==> src/rtl/controller_pio_in.sv <==
// controller_pio_in -- Avalon-MM input-port peripheral.
//
// Samples an asynchronous WIDTH-bit input bus through a two-flop
// synchronizer, optionally debounces each bit, captures enabled rising and
// falling edges into a write-1-to-clear register and raises a level irq for
// captured edges that are unmasked.
//
// Optional feature: define CONTROLLER_PIO_IN_DEBOUNCE_EN to add a per-bit
// debounce filter (DEBOUNCE_CYCLES stable cycles before the filtered value
// follows the pin). Without it the filter is a plain register stage.
//
// Register map (word address):
//   0 DATA (RO)  1 RISE_EN  2 IRQ_MASK  3 EDGE_CAP (W1C)  4 FALL_EN  5-7 zero
//
// Ports:
//   clk, reset   system clock, synchronous active-high reset
//   address      register word address
//   chipselect   slave select; write strobe = chipselect & ~write_n
//   write_n      active-low write strobe
//   writedata    write data, bits [WIDTH-1:0] used
//   in_port      asynchronous external inputs
//   readdata     registered read data (latency 1), upper bits zero
//   irq          level interrupt, |(EDGE_CAP & IRQ_MASK)
module controller_pio_in #(
    parameter int WIDTH           = 10,
    parameter int DEBOUNCE_CYCLES = 16
) (
    input  logic             clk,
    input  logic             reset,
    input  logic [2:0]       address,
    input  logic             chipselect,
    input  logic             write_n,
    input  logic [31:0]      writedata,
    input  logic [WIDTH-1:0] in_port,
    output logic [31:0]      readdata,
    output logic             irq
);

    logic [WIDTH-1:0] s1_q, s2_q, filt_q, prev_q;
    logic [WIDTH-1:0] filt_d, prev_d;
    logic [WIDTH-1:0] rise_en_q, fall_en_q, irq_mask_q, edge_cap_q;
    logic [WIDTH-1:0] rise_en_d, fall_en_d, irq_mask_d, edge_cap_d;
    logic [1:0]       arm_q, arm_d;
    logic [31:0]      readdata_q, readdata_d;

    logic             wr;
    logic             armed;
    logic [WIDTH-1:0] rise, fall, clr;

    logic unused_wdata;
    assign unused_wdata = ^writedata;

`ifdef CONTROLLER_PIO_IN_DEBOUNCE_EN
    localparam int CW = $clog2(DEBOUNCE_CYCLES) + 1;
    logic [WIDTH-1:0][CW-1:0] cnt_q, cnt_d;
`endif

    // Arming: the counter saturates at 3. Until then the filter and the
    // previous-value stage are both loaded straight from the synchronizer,
    // so the pin state present at reset release never looks like an edge.
    assign armed = (arm_q == 2'd3);

    always_comb begin
        wr    = chipselect & ~write_n;
        arm_d = armed ? arm_q : arm_q + 2'd1;

`ifdef CONTROLLER_PIO_IN_DEBOUNCE_EN
        filt_d = filt_q;
        cnt_d  = '0;
        for (int i = 0; i < WIDTH; i++) begin
            if (!armed) begin
                filt_d[i] = s2_q[i];
            end else if (s2_q[i] != filt_q[i]) begin
                if (cnt_q[i] == CW'(DEBOUNCE_CYCLES - 1)) begin
                    filt_d[i] = s2_q[i];
                end else begin
                    cnt_d[i] = cnt_q[i] + CW'(1);
                end
            end
        end
`else
        filt_d = s2_q;
`endif
        prev_d = armed ? filt_q : s2_q;

        rise = armed ? (filt_q & ~prev_q & rise_en_q) : '0;
        fall = armed ? (~filt_q & prev_q & fall_en_q) : '0;
        clr  = (wr && address == 3'd3) ? writedata[WIDTH-1:0] : '0;
        // A new edge on the same edge as its W1C keeps the bit set.
        edge_cap_d = rise | fall | (edge_cap_q & ~clr);

        rise_en_d  = (wr && address == 3'd1) ? writedata[WIDTH-1:0] : rise_en_q;
        irq_mask_d = (wr && address == 3'd2) ? writedata[WIDTH-1:0] : irq_mask_q;
        fall_en_d  = (wr && address == 3'd4) ? writedata[WIDTH-1:0] : fall_en_q;

        readdata_d = '0;
        case (address)
            3'd0:    readdata_d[WIDTH-1:0] = filt_q;
            3'd1:    readdata_d[WIDTH-1:0] = rise_en_q;
            3'd2:    readdata_d[WIDTH-1:0] = irq_mask_q;
            3'd3:    readdata_d[WIDTH-1:0] = edge_cap_q;
            3'd4:    readdata_d[WIDTH-1:0] = fall_en_q;
            default: readdata_d = '0;
        endcase
    end

    always_ff @(posedge clk) begin
        if (reset) begin
            s1_q       <= '0;
            s2_q       <= '0;
            filt_q     <= '0;
            prev_q     <= '0;
            rise_en_q  <= '0;
            fall_en_q  <= '0;
            irq_mask_q <= '0;
            edge_cap_q <= '0;
            arm_q      <= '0;
            readdata_q <= '0;
`ifdef CONTROLLER_PIO_IN_DEBOUNCE_EN
            cnt_q      <= '0;
`endif
        end else begin
            s1_q       <= in_port;
            s2_q       <= s1_q;
            filt_q     <= filt_d;
            prev_q     <= prev_d;
            rise_en_q  <= rise_en_d;
            fall_en_q  <= fall_en_d;
            irq_mask_q <= irq_mask_d;
            edge_cap_q <= edge_cap_d;
            arm_q      <= arm_d;
            readdata_q <= readdata_d;
`ifdef CONTROLLER_PIO_IN_DEBOUNCE_EN
            cnt_q      <= cnt_d;
`endif
        end
    end

    assign readdata = readdata_q;
    assign irq      = |(edge_cap_q & irq_mask_q);

endmodule

==> config.mk <==
export PLATFORM = ihp-sg13g2
export DESIGN_NAME = controller_pio_in
export DESIGN_NICKNAME = d
export VERILOG_FILES = /design/src/rtl/controller_pio_in.sv
export SDC_FILE = /design/constraint.sdc
export NUM_CORES = 1
export LEC_CHECK = 0
export BUFFER_PORTS_ARGS = -buffer_cell sg13g2_buf_2
export CORE_MARGIN = 20
export CORE_UTILIZATION = 56
export CTS_CLUSTER_SIZE = 8
export DETAILED_ROUTE_END_ITERATION = 10
export PLACE_DENSITY = 0.87
export SLEW_MARGIN = 40
export SYNTH_ARGS = -nofsm -noshare
export SYNTH_HDL_FRONTEND = slang
export SYNTH_SLANG_ARGS = --single-unit
==> constraint.sdc <==
create_clock -name clk -period 0.9 [get_ports clk]
set_input_delay 0.135 -clock clk [delete_from_list [all_inputs] [get_ports clk]]
set_output_delay 0.135 -clock clk [all_outputs]
set_load 0.01 [all_outputs]
# Word level (Yosys, flattened, before mapping)
# Cells that the tools add are included.
dict set report totals {
  regBits 114
  latchBits 0
  ram_bits 0
  rom_bits 0
  input_bits 49
  out_inout_bits 33
  mem_count 0
}
dict set report classes {
  n_addsub 1
  n_mul 0
  n_div 0
  order_cmp 0
  n_eq_ne 5
  n_shift 0
  mux 5
  bitwise 13
  reduce_logical 6
}
# cell count
set op_table {}
lappend op_table {{AND 10 bit} 6}
lappend op_table {{one-hot mux 10 bit (5 select lines)} 1}
lappend op_table {{2-to-1 mux 10 bit} 4}
lappend op_table {{inverter 10 bit} 3}
lappend op_table {{bitwise OR 10 bit} 2}
lappend op_table {{OR reduction 10 bit} 1}
lappend op_table {{== test 3 x 2 -> 1 bit (second input constant)} 2}
lappend op_table {{logical AND 1 bit} 4}
lappend op_table {{== test 3 x 1 -> 1 bit (second input constant)} 1}
lappend op_table {{== test 3 bit (second input constant)} 1}
lappend op_table {{logical NOT 3 bit} 1}
lappend op_table {{adder 2 x 1 -> 2 bit (second input constant)} 1}
lappend op_table {{== test 2 bit (second input constant)} 1}
lappend op_table {{AND 1 bit} 1}
lappend op_table {{inverter 1 bit} 1}

# Logic depth before layout (Yosys ltp)
# Gate-level depths: netlist of run 1.
dict set report logic_depth {
  word_depth 7
  depth_mapped 5
}

# Worst setup path after synthesis of run 1
# Ideal clock, no wire load.
dict set report synth_timing {
  path_kind {input port to flip-flop}
  start {input chipselect}
  end {register rise_en_q[8]}
  setup_ns 0.122
  arrival_time_ns 0.668
  setup_slack_ns 0.110
  cell_stages 4
  n_path_buf 1
  cell_sequence {nor2b_1 and3_1 buf_2 mux2_1}
}
dict set report synth_via {
  elab_chain_len 2
}
# element line
set synth_lines {}
lappend synth_lines {{start: declaration} 31} ;# input logic chipselect,
lappend synth_lines {{AND 1 bit} 64} ;# wr = chipselect & ~write_n;
lappend synth_lines {{logical AND 1 bit} 92} ;# rise_en_d = (wr && address == 3'd1) ? writedata[WIDTH-1:0] : rise_en_q;
lappend synth_lines {{end signal: assignment} 127} ;# rise_en_q <= rise_en_d;
lappend synth_lines {{end: declaration} 41} ;# logic [WIDTH-1:0] rise_en_q, fall_en_q, irq_mask_q, edge_cap_q;
# No other way between the ends.
# A chain may end at the register's enable or synchronous reset.

# Final worst setup path of run 1
dict set report layout_timing {
  start {register edge_cap_q[3]}
  end {output irq}
}
dict set report layout_via {
  elab_chain_len 2
}
# element line
set layout_lines {}
lappend layout_lines {{start: declaration} 41}
lappend layout_lines {{start signal: assignment} 130} ;# edge_cap_q <= edge_cap_d;
lappend layout_lines {{AND 10 bit} 140} ;# assign irq = |(edge_cap_q & irq_mask_q);
lappend layout_lines {{OR reduction 10 bit} 140}
lappend layout_lines {{end: declaration} 36} ;# output logic irq
# No other way between the ends.

==> results by group, run 1 <==
Detailed routing
  – Drt pass-1 iters: 4
  – Metal2 wire length: 7.73 mm
  – Vias/cell: 5.28
  – Metal3 Wirelength: ~5.7 mm
  – Avg WL per Cell: between 20 and 25 um
  – Vias: approximately 3,300
  – Drt initial violations: ~190
  – Post-route DRC: 0
  – Drt total wl: approximately 14 mm
  – Metal4 Wirelength: between 700 and 800 um
  – Antenna viol nets, final: 0

Synth
  – Main combinational cell family by area after synthesis: simple AND/OR/NAND/NOR gates
  – Sequential area share after synthesis: approximately 56%
  – Register bit total from synthesis: between 90 and 100
  – Commonest cells in the synthesized netlist: 102 x nor2b_1, 92 x dfrbpq_1, 50 x mux2_1
  – Syn Area/Cell: between 15 and 20 um2
  – Post-synth top area share: a little under three fifths
  – XOR/XNOR Fraction of Synth Area: 0%
  – Simple-gate portion of the synthesized area: between 20% and 30%
  – Synthesized instance count: 426
  – Yosys top cell by area: dfrbpq_1
  – Area fraction in compound gates after synthesis: around 5.7%
  – Mux contribution to synthesized area: around 11%
  – Main synth FF type: dfrbpq_1
  – Syn. warnings: 1
  – Synth area leaders: dfrbpq_1 56%, nor2b_1 12%, mux2_1 11%, buf_1 3.2%, nand3_1 3.2%
  – Most common cell in the netlist: nor2b_1
  – Yosys cell types: 26
  – Mapped Area: 7980 um2

Floorplanning
  – Row count: 30
  – Num tapcells: 0
  – Die height: ~160 um
  – Die Width: between 150 and 200 um
  – Core Footprint: 13,500 um2
  – Die area: about 25,000 um2
  – Starting Density: a little under 60%
  – Num ports: 82

Clocking
  – Clock-pin slew on the worst setup and hold paths: ~40 ps
  – CTS Buf Count: 17
  – Sink Count: 92
  – TritonCTS clock tree: built
  – CTS H-Tree Depth: 4
  – Root Buffer: buf_4
  – Worst-Skew Late Latency: about 340 ps
  – Deepest clock path buffer count: 2

Worst setup path
  – Crit path from: edge_cap_q[3]
  – Slowest stage cell, crit path: dfrbpq_2
  – Nature of the critical path endpoint: output port
  – Max FO, Critical Path: 2
  – Critical path data arrival time: 1010 ps
  – Kind of critical path: reg -> out
  – Worst path required time: 760 ps
  – Crit-path max cell delay: 190 ps
  – Worst R2R Setup Slack: about 80 ps
  – FF-to-FF Start: arm_q[0]
  – Critical path startpoint category: flop
  – Worst path cell trace: a22oi_1, and2_1, nand4_1, buf_2

Placed design
  – Gpl congestion: 0.551
  – DPL Wire Length: about 11 mm
  – Post-Place Setup Slack: -55.4 ps
  – I/O Buffers: 37

Layout
  – Nets: ~670
  – Post-Route Utilization: about 74%
  – Share of cells above drive strength 1: a little over an eighth
  – N_diodes: 0
  – Area growth syn-to-layout: 25.0%

Pwr
  – Tot Pwr: between 8 and 9 mW
  – Peak supply drop: between 10 and 15 mV
  – Power per cell area: 851 nW/um2
  – Leak: roughly 300 nW

Outcome
  – Status: complete, but fails checks
  – Failing checks: max-fanout violations, negative setup slack

Hold path
  – Hold Path Class: in -> reg
  – Hold_sp: writedata[2]

Timing
  – Slew Viols, Final: 0
  – Setup violators final: 1
  – Max-fanout violation count: 1
  – Period utilization: 127%
  – Worst Clk Skew: roughly 3.6 ps
  – RSZ-0062 raised after global routing: yes
  – Minimum clock period: 1150 ps
  – Fin worst setup slack: -247 ps
  – Final count of hold timing violations: 0
  – Max-slew headroom: between 90% and 100%
  – Fmax: around 870 MHz
  – Least-Margin Pin Slew: between 200 and 250 ps

GRT
  – Vias in the first global route: 3,375
  – Largest net degree at the start of global routing: 17
  – Global route overflow: 0
  – Antenna violations before repair: 0
  – Global-route wire length before repair: ~22 mm
  – All-layer global routing usage: around 7.8%

Run
  – Max-Cap Viols: 0
## layout by cell type, fill, tap and decap left out, types with 4 or more instances in the layout
master and n:
nand3b_1 14, nand2_1 31, buf_2 46, buf_1 37, mux2_1 50, a21oi_1 12
nor2b_1 102, buf_8 26, inv_1 7, dlygate4sd3_1 10, dfrbpq_1 88, tiehi 92
o21ai_1 20, dfrbpq_2 4, buf_4 5, a22oi_1 15, nand3_1 28, tielo 22
## final cells by class
type / count / area (um2)
tie: 114 / 827
sequential: 92 / 4510
clock buffer: 17 / 392
clock inverter: 4 / 21.8
inverter: 3 / 16.3
timing repair buffer: 107 / 1140
multi-input combinational: 283 / 3060
fill: 544 / 3520
## worst max-delay path, delay by kind of cell, from the launching register on
kind	cells	cell delay, ps
AOI/OAI and AO/OA	1	130
buffers and inverters	1	120
and+or+nand+nor	2	240
DFF	1	190
## stage by stage
step | cells | area [um2] | TNS [ps] | hold slack, ps
after floorplan | 538 | 8790 | 0 | 225
after global placement | 585 | 9360 | -214 | 248
after detailed placement | 585 | 9360 | -395 | 248
after CTS | 619 | 9970 | -250 | 44.4
after global routing | 620 | 9980 | -335 | 50.3
final | 620 | 9980 | -247 | 62.0
## power by group
group	internal (mW)	switching [mW]	total, mW
clock network	1.35	1.00	2.35
registers	5.63	0.0320	5.66
logic	0.232	0.248	0.480
total	7.22	1.28	8.50
## final timing paths
| check | endpoint | cells past startpoint |
|---|---|---|
| min reg2reg | filt_d[3] | 1 |
| max | irq | 4 |
| min | edge_cap_q[2] | 4 |
| max reg2reg | edge_cap_q[3] | 4 |
## logic make-up after synthesis
family | Yosys count
compound gates | 47
buf+inv | 49
flops | 92
mux | 50
other cells | 2
simple gates | 186
## sequential cells by signal, indices dropped and copies added, names as in the netlist
signal and flops:
arm_q 2, fall_en_q 10, irq_mask_q 10, s1_q 10
readdata 10, filt_q 10, edge_cap_q 10, rise_en_q 10
prev_q 10, filt_d 10
## per-layer routing
layer	share of wire [%]	global-route usage, %
Metal2	55	21.0
Metal3	40	11.1
Metal4	5.2	0.142
Metal5	0	0
## repair_timing
action                                 in CTS  in global routing
hold buffers                               10                  0
pin swaps                                   3                  2
setup buffers                               3                  1
endpoints found under the hold margin      10                  0
setup endpoints to repair                   1                  1
gates resized for setup                     3                  1
Note: power is estimated with default switching activity, not from simulation.
==> run 2: changes to the inputs <==
--- a/config.mk
+++ b/config.mk
@@ -7,10 +7,11 @@
 export LEC_CHECK = 0
 export BUFFER_PORTS_ARGS = -buffer_cell sg13g2_buf_2
 export CORE_MARGIN = 20
-export CORE_UTILIZATION = 56
+export CORE_UTILIZATION = 50
+export CTS_BUF_LIST = sg13g2_buf_4
 export CTS_CLUSTER_SIZE = 8
 export DETAILED_ROUTE_END_ITERATION = 10
-export PLACE_DENSITY = 0.87
+export PLACE_DENSITY = 0.79
 export SLEW_MARGIN = 40
 export SYNTH_ARGS = -nofsm -noshare
 export SYNTH_HDL_FRONTEND = slang
==> results by group, run 2 (same netlist as run 1, synthesis figures left out) <==
Clocking
  – Deepest clock path buffer count: 2
  – TritonCTS clock tree: built
  – Root Buffer: buf_4
  – CTS H-Tree Depth: 4
  – Clock-pin slew on the worst setup and hold paths: approximately 50 ps
  – CTS Buf Count: 17
  – Sink Count: 92
  – Worst-Skew Late Latency: roughly 290 ps

Worst setup path
  – RR Endpoint: edge_cap_q[3]
  – Crit-path max cell delay: about 200 ps
  – FF-to-FF Start: arm_q[0]
  – Worst R2R Setup Slack: 100 ps
  – Critical path startpoint category: flop
  – Max FO, Critical Path: 3
  – Worst path cell trace: a22oi_1, and2_1, nand4_1, buf_2
  – Critical path data arrival time: around 900 ps
  – Kind of critical path: reg -> out
  – Nature of the critical path endpoint: output port
  – Worst R2R Path Depth: 4
  – Worst path required time: around 760 ps
  – Slowest stage cell, crit path: dfrbpq_2

Detailed routing
  – Antenna viol nets, final: 0
  – Post-route DRC: 0
  – Drt pass-1 iters: 4
  – Avg WL per Cell: 21.2 um
  – Vias/cell: 5.05
  – Drt initial violations: ~140
  – Vias: 3,152
  – Drt total wl: ~13 mm

Outcome
  – Failing checks: max-fanout violations, negative setup slack
  – Status: complete, but fails checks

Timing
  – Fin worst setup slack: -144 ps
  – Setup violators final: 1
  – Minimum clock period: 1040 ps
  – Max-fanout violation count: 1
  – Hold_ws: ~110 ps
  – Worst Clk Skew: roughly 7.7 ps
  – RSZ-0062 raised after global routing: yes
  – Slew Viols, Final: 0
  – Max-slew headroom: a little over 90%
  – Fmax: ~960 MHz
  – Least-Margin Pin Slew: between 200 and 250 ps
  – Final count of hold timing violations: 0
  – TNS Setup: -144 ps
  – Period utilization: 116%

Layout
  – N_diodes: 0
  – Area growth syn-to-layout: 22.6%
  – Fillers: about 760
  – Multi-input gate area: just over 3000 um2
  – Design area: between 9000 and 10,000 um2
  – Most frequent cells in the layout: 101 x nor2b_1, 92 x tiehi, 89 x dfrbpq_1, 50 x mux2_1, 50 x buf_2
  – Final Instance Count excl. Fillers: 624
  – Nets: around 670
  – Share of cells above drive strength 1: 13.5%
  – Post-Route Utilization: between 60 and 70%
  – Most common library cell in the layout ignoring fill and taps: nor2b_1
  – FF+latch area: 4510 um2

Hold path
  – Hold_sp: writedata[5]
  – Hold path depth: 4
  – Hold Path Class: in -> reg
  – Hold Crit Endpoint: edge_cap_q[5]

Pwr
  – Leak: between 300 and 400 nW
  – Power per cell area: just under 800 nW/um2
  – Peak supply drop: between 8 and 9 mV
  – Tot Pwr: about 7.6 mW

Placed design
  – Inst Count DP: 592
  – Gpl congestion: between 0.5 and 0.6
  – DPL Wire Length: 10.6 mm
  – Post-Place Setup Slack: -303 ps
  – Area after DPL: slightly above 9000 um2
  – I/O Buffers: 37

Floorplanning
  – Core Footprint: around 15,000 um2
  – Die area: between 20,000 and 30,000 um2
  – Starting Density: 52.5%
  – Die Width: 166 um
  – Row count: 32
  – Die height: ~170 um
  – Num tapcells: 0
  – Num ports: 82

Run
  – Max-Cap Viols: 0

GRT
  – Global-route wire length before repair: between 20 and 25 mm
  – Vias in the first global route: 3,352
  – Global route overflow: 0
  – Largest net degree at the start of global routing: 17
  – Antenna violations before repair: 0
  – All-layer global routing usage: just under 7%
[run 2: changes by cell type in the layout (fill, tap and decap cells not counted), sizes merged]
| cell | before | now |
|---|---|---|
| buf | 114 | 118 |
[run 2: where the power goes]
group / internal [mW] / switching, mW / total, mW
registers: 5.62 / 0.0295 / 5.64
logic: 0.224 / 0.243 / 0.468
clock network: 0.702 / 0.829 / 1.53
[run 2: worst max path at each step]
stage / depth (start not counted) / end / start / slack (ps)
after floorplan: 4 / rise_en_q[8] / chipselect / 110
after global placement: 5 / fall_en_q[4] / chipselect / -20
after detailed placement: 7 / fall_en_q[5] / reset / -300
after CTS: 4 / irq / irq_mask_q[4] / -190
after global routing: 3 / irq / irq_mask_q[5] / -240
final: 4 / irq / edge_cap_q[4] / -140
[run 2: worst max-delay path: cells and delay by family, from the launching register on]
family                 cells  cell delay [ps]
AND/OR/NAND/NOR            2              210
buffers and inverters      1              120
flip-flops                 1              200
AO/OA/AOI/OAI              1              100
[run 2: layout make-up]
| class | instances | share of cell area (%) |
|---|---|---|
| inverters | 3 | 0.167 |
| clock buffers | 17 | 2.52 |
| repair buffers | 111 | 11.2 |
| flip-flops and latches | 92 | 46.1 |
| tie cells | 114 | 8.45 |
| clock inverters | 4 | 0.222 |
| multi-input cells | 283 | 31.3 |
[run 2: what timing repair did]
action                                 in CTS  in global routing
endpoints found under the hold margin      10                  0
resized for setup                           2                  4
hold buffers                               10                  0
setup endpoints to repair                   2                  4
setup buffers                               1                  0
pin swaps                                   3                  2
[run 2: per-layer routing]
metal   vias up  GRT usage [%]  wire length, um
Metal1     1772              -                -
Metal3       78           10.3             5760
Metal2     1302           17.2             6920
Metal4        0          0.210              559
Metal5        -              0                0
==> run 3: changes to the inputs <==
--- a/config.mk
+++ b/config.mk
@@ -11,8 +11,9 @@
 export CTS_BUF_LIST = sg13g2_buf_4
 export CTS_CLUSTER_SIZE = 8
 export DETAILED_ROUTE_END_ITERATION = 10
+export GPL_ROUTABILITY_DRIVEN = 0
 export PLACE_DENSITY = 0.79
-export SLEW_MARGIN = 40
+export SLEW_MARGIN = 20
 export SYNTH_ARGS = -nofsm -noshare
 export SYNTH_HDL_FRONTEND = slang
 export SYNTH_SLANG_ARGS = --single-unit
==> constraint.sdc (replaced) <==
create_clock -name clk -period 0.9 [get_ports clk]
set_input_delay 0.09 -clock clk [delete_from_list [all_inputs] [get_ports clk]]
set_output_delay 0.09 -clock clk [all_outputs]
set_load 0.01 [all_outputs]
==> results by group, run 3 (same netlist as run 1, synthesis figures left out) <==
Outcome
  – Status: complete, but fails checks
  – Failing checks: max-fanout violations, negative setup slack

Worst setup path
  – Worst path cell trace: a22oi_1, nand4_1, buf_2
  – RR Endpoint: edge_cap_q[4]
  – Max FO, Critical Path: 3
  – Nature of the critical path endpoint: output port
  – Slowest stage cell, crit path: dfrbpq_1
  – Worst R2R Setup Slack: 90 ps
  – Critical path startpoint category: flop
  – FF-to-FF Start: arm_q[0]
  – Critical path data arrival time: around 930 ps
  – Worst path required time: 810 ps
  – Kind of critical path: reg -> out
  – Worst R2R Path Depth: 4
  – Crit-path max cell delay: ~200 ps

Floorplanning
  – Num ports: 82
  – Die area: 27,700 um2
  – Row count: 32
  – Die Width: around 170 um
  – Die height: around 170 um
  – Num tapcells: 0
  – Starting Density: a little over half
  – Core Footprint: around 15,000 um2

Pwr
  – Net switching power: approximately 1.1 mW
  – Power Internal: ~6.5 mW
  – Logic pwr share: just over 6%
  – Peak supply drop: about 15 mV
  – Tot Pwr: between 7 and 8 mW
  – Switching fraction of total power: roughly 15%
  – Power share of the clock group: between 20% and 30%
  – Leak: between 300 and 400 nW
  – Reg power frac: around three quarters
  – Power per cell area: just under 800 nW/um2

Detailed routing
  – Vias: around 3,200
  – Drt initial violations: about 140
  – Post-route DRC: 0
  – Drt pass-1 iters: 4
  – Vias/cell: about 5.2
  – Drt total wl: approximately 13 mm
  – Avg WL per Cell: approximately 21 um
  – Antenna viol nets, final: 0

Layout
  – Nets: 659
  – Most frequent cells in the layout: 102 x nor2b_1, 92 x tiehi, 87 x dfrbpq_1, 50 x mux2_1, 47 x buf_2
  – N_diodes: 0
  – Area growth syn-to-layout: 22.5%
  – Post-Route Utilization: 64.3%
  – Most common library cell in the layout ignoring fill and taps: nor2b_1
  – Share of cells above drive strength 1: about 14%

Timing
  – Period utilization: 114%
  – Final count of hold timing violations: 0
  – Max-fanout violation count: 1
  – Least-Margin Pin Slew: around 220 ps
  – Worst Clk Skew: roughly 11 ps
  – Fmax: 978 MHz
  – Slew Viols, Final: 0
  – Max-slew headroom: 91.3%
  – Fin worst setup slack: -122 ps
  – RSZ-0062 raised after global routing: yes
  – Setup violators final: 1
  – Minimum clock period: 1020 ps

Clocking
  – Root Buffer: buf_4
  – CTS H-Tree Depth: 4
  – Deepest clock path buffer count: 2
  – Sink Count: 92
  – Clock-pin slew on the worst setup and hold paths: 50 ps
  – CTS Buf Count: 17
  – TritonCTS clock tree: built
  – Worst-Skew Late Latency: 300 ps

GRT
  – Vias in the first global route: 3,353
  – Global-route wire length before repair: roughly 21 mm
  – All-layer global routing usage: between 6 and 7%
  – Largest net degree at the start of global routing: 17
  – Global route overflow: 0
  – Antenna violations before repair: 0

Placed design
  – I/O Buffers: 37
  – DPL Wire Length: between 10 and 15 mm
  – Post-Place Setup Slack: -33.2 ps

Hold path
  – Hold_sp: writedata[2]
  – Hold Path Class: in -> reg
  – Hold Crit Endpoint: edge_cap_q[2]
  – Hold path depth: 4

Run
  – Max-Cap Viols: 0
[run 3: changes by cell type in the layout (fill, tap and decap cells not counted), sizes merged]
cell  delta
buf     -12
[run 3: per-stage QoR]
step                      hold slack, ps  instance area (um2)  instances  setup TNS (ps)
after floorplan                      180                 8790        538               0
after global placement               244                 9330        580            -139
after detailed placement             244                 9330        580            -226
after CTS                           37.8                 9770        612            -127
after global routing                27.6                 9780        612            -190
final                               48.1                 9780        612            -122
[run 3: per-layer routing]
layer | routed length (um) | share of wire (%) | GRT usage [%] | up-vias
Metal1 | - | - | - | 1753
Metal2 | 6910 | 53 | 16.7 | 1335
Metal3 | 5890 | 45 | 10.6 | 78
Metal4 | 339 | 2.6 | 0 | 0
Metal5 | 0 | 0 | 0 | -
[run 3: power groups by stage]
stage | combinational [mW] | clock (mW) | sequential [mW]
CTS | 0.457 | 1.61 | 5.64
floorplan | 0.297 | 0 | 5.71
finish | 0.473 | 1.55 | 5.65
global placement | 0.420 | 0 | 5.71
detailed placement | 0.429 | 0 | 5.72
global route | 0.518 | 1.76 | 5.64
[run 3: how the worst max path moves through the flow]
| stage | start | end | slack (ps) |
|---|---|---|---|
| after floorplan | chipselect | rise_en_q[8] | 150 |
| after global placement | chipselect | fall_en_q[6] | -30 |
| after detailed placement | address[2] | fall_en_q[2] | -30 |
| after CTS | irq_mask_q[4] | irq | -130 |
| after global routing | irq_mask_q[4] | irq | -190 |
| final | edge_cap_q[5] | irq | -120 |
[run 3: what timing repair did]
action	in CTS	in global routing
hold buffers	10	0
setup buffers	1	0
resized for setup	2	3
pin swaps	3	0
endpoints found under the hold margin	10	0
endpoints found under the setup margin	1	1
[run 3: critical path, delay by kind of cell, from the launching register on]
kind	cells	cell delay, ps
buf+inv	1	120
simple gates	1	160
compound gates	1	160
flops	1	200
[run 3: area by class of cell]
cell class / instances / area [um2]
clock inverter: 4 / 21.8
timing repair buffer: 99 / 1090
multi-input combinational: 283 / 3060
sequential: 92 / 4520
clock buffer: 17 / 247
inverter: 3 / 16.3
fill: 744 / 5430
tie: 114 / 827
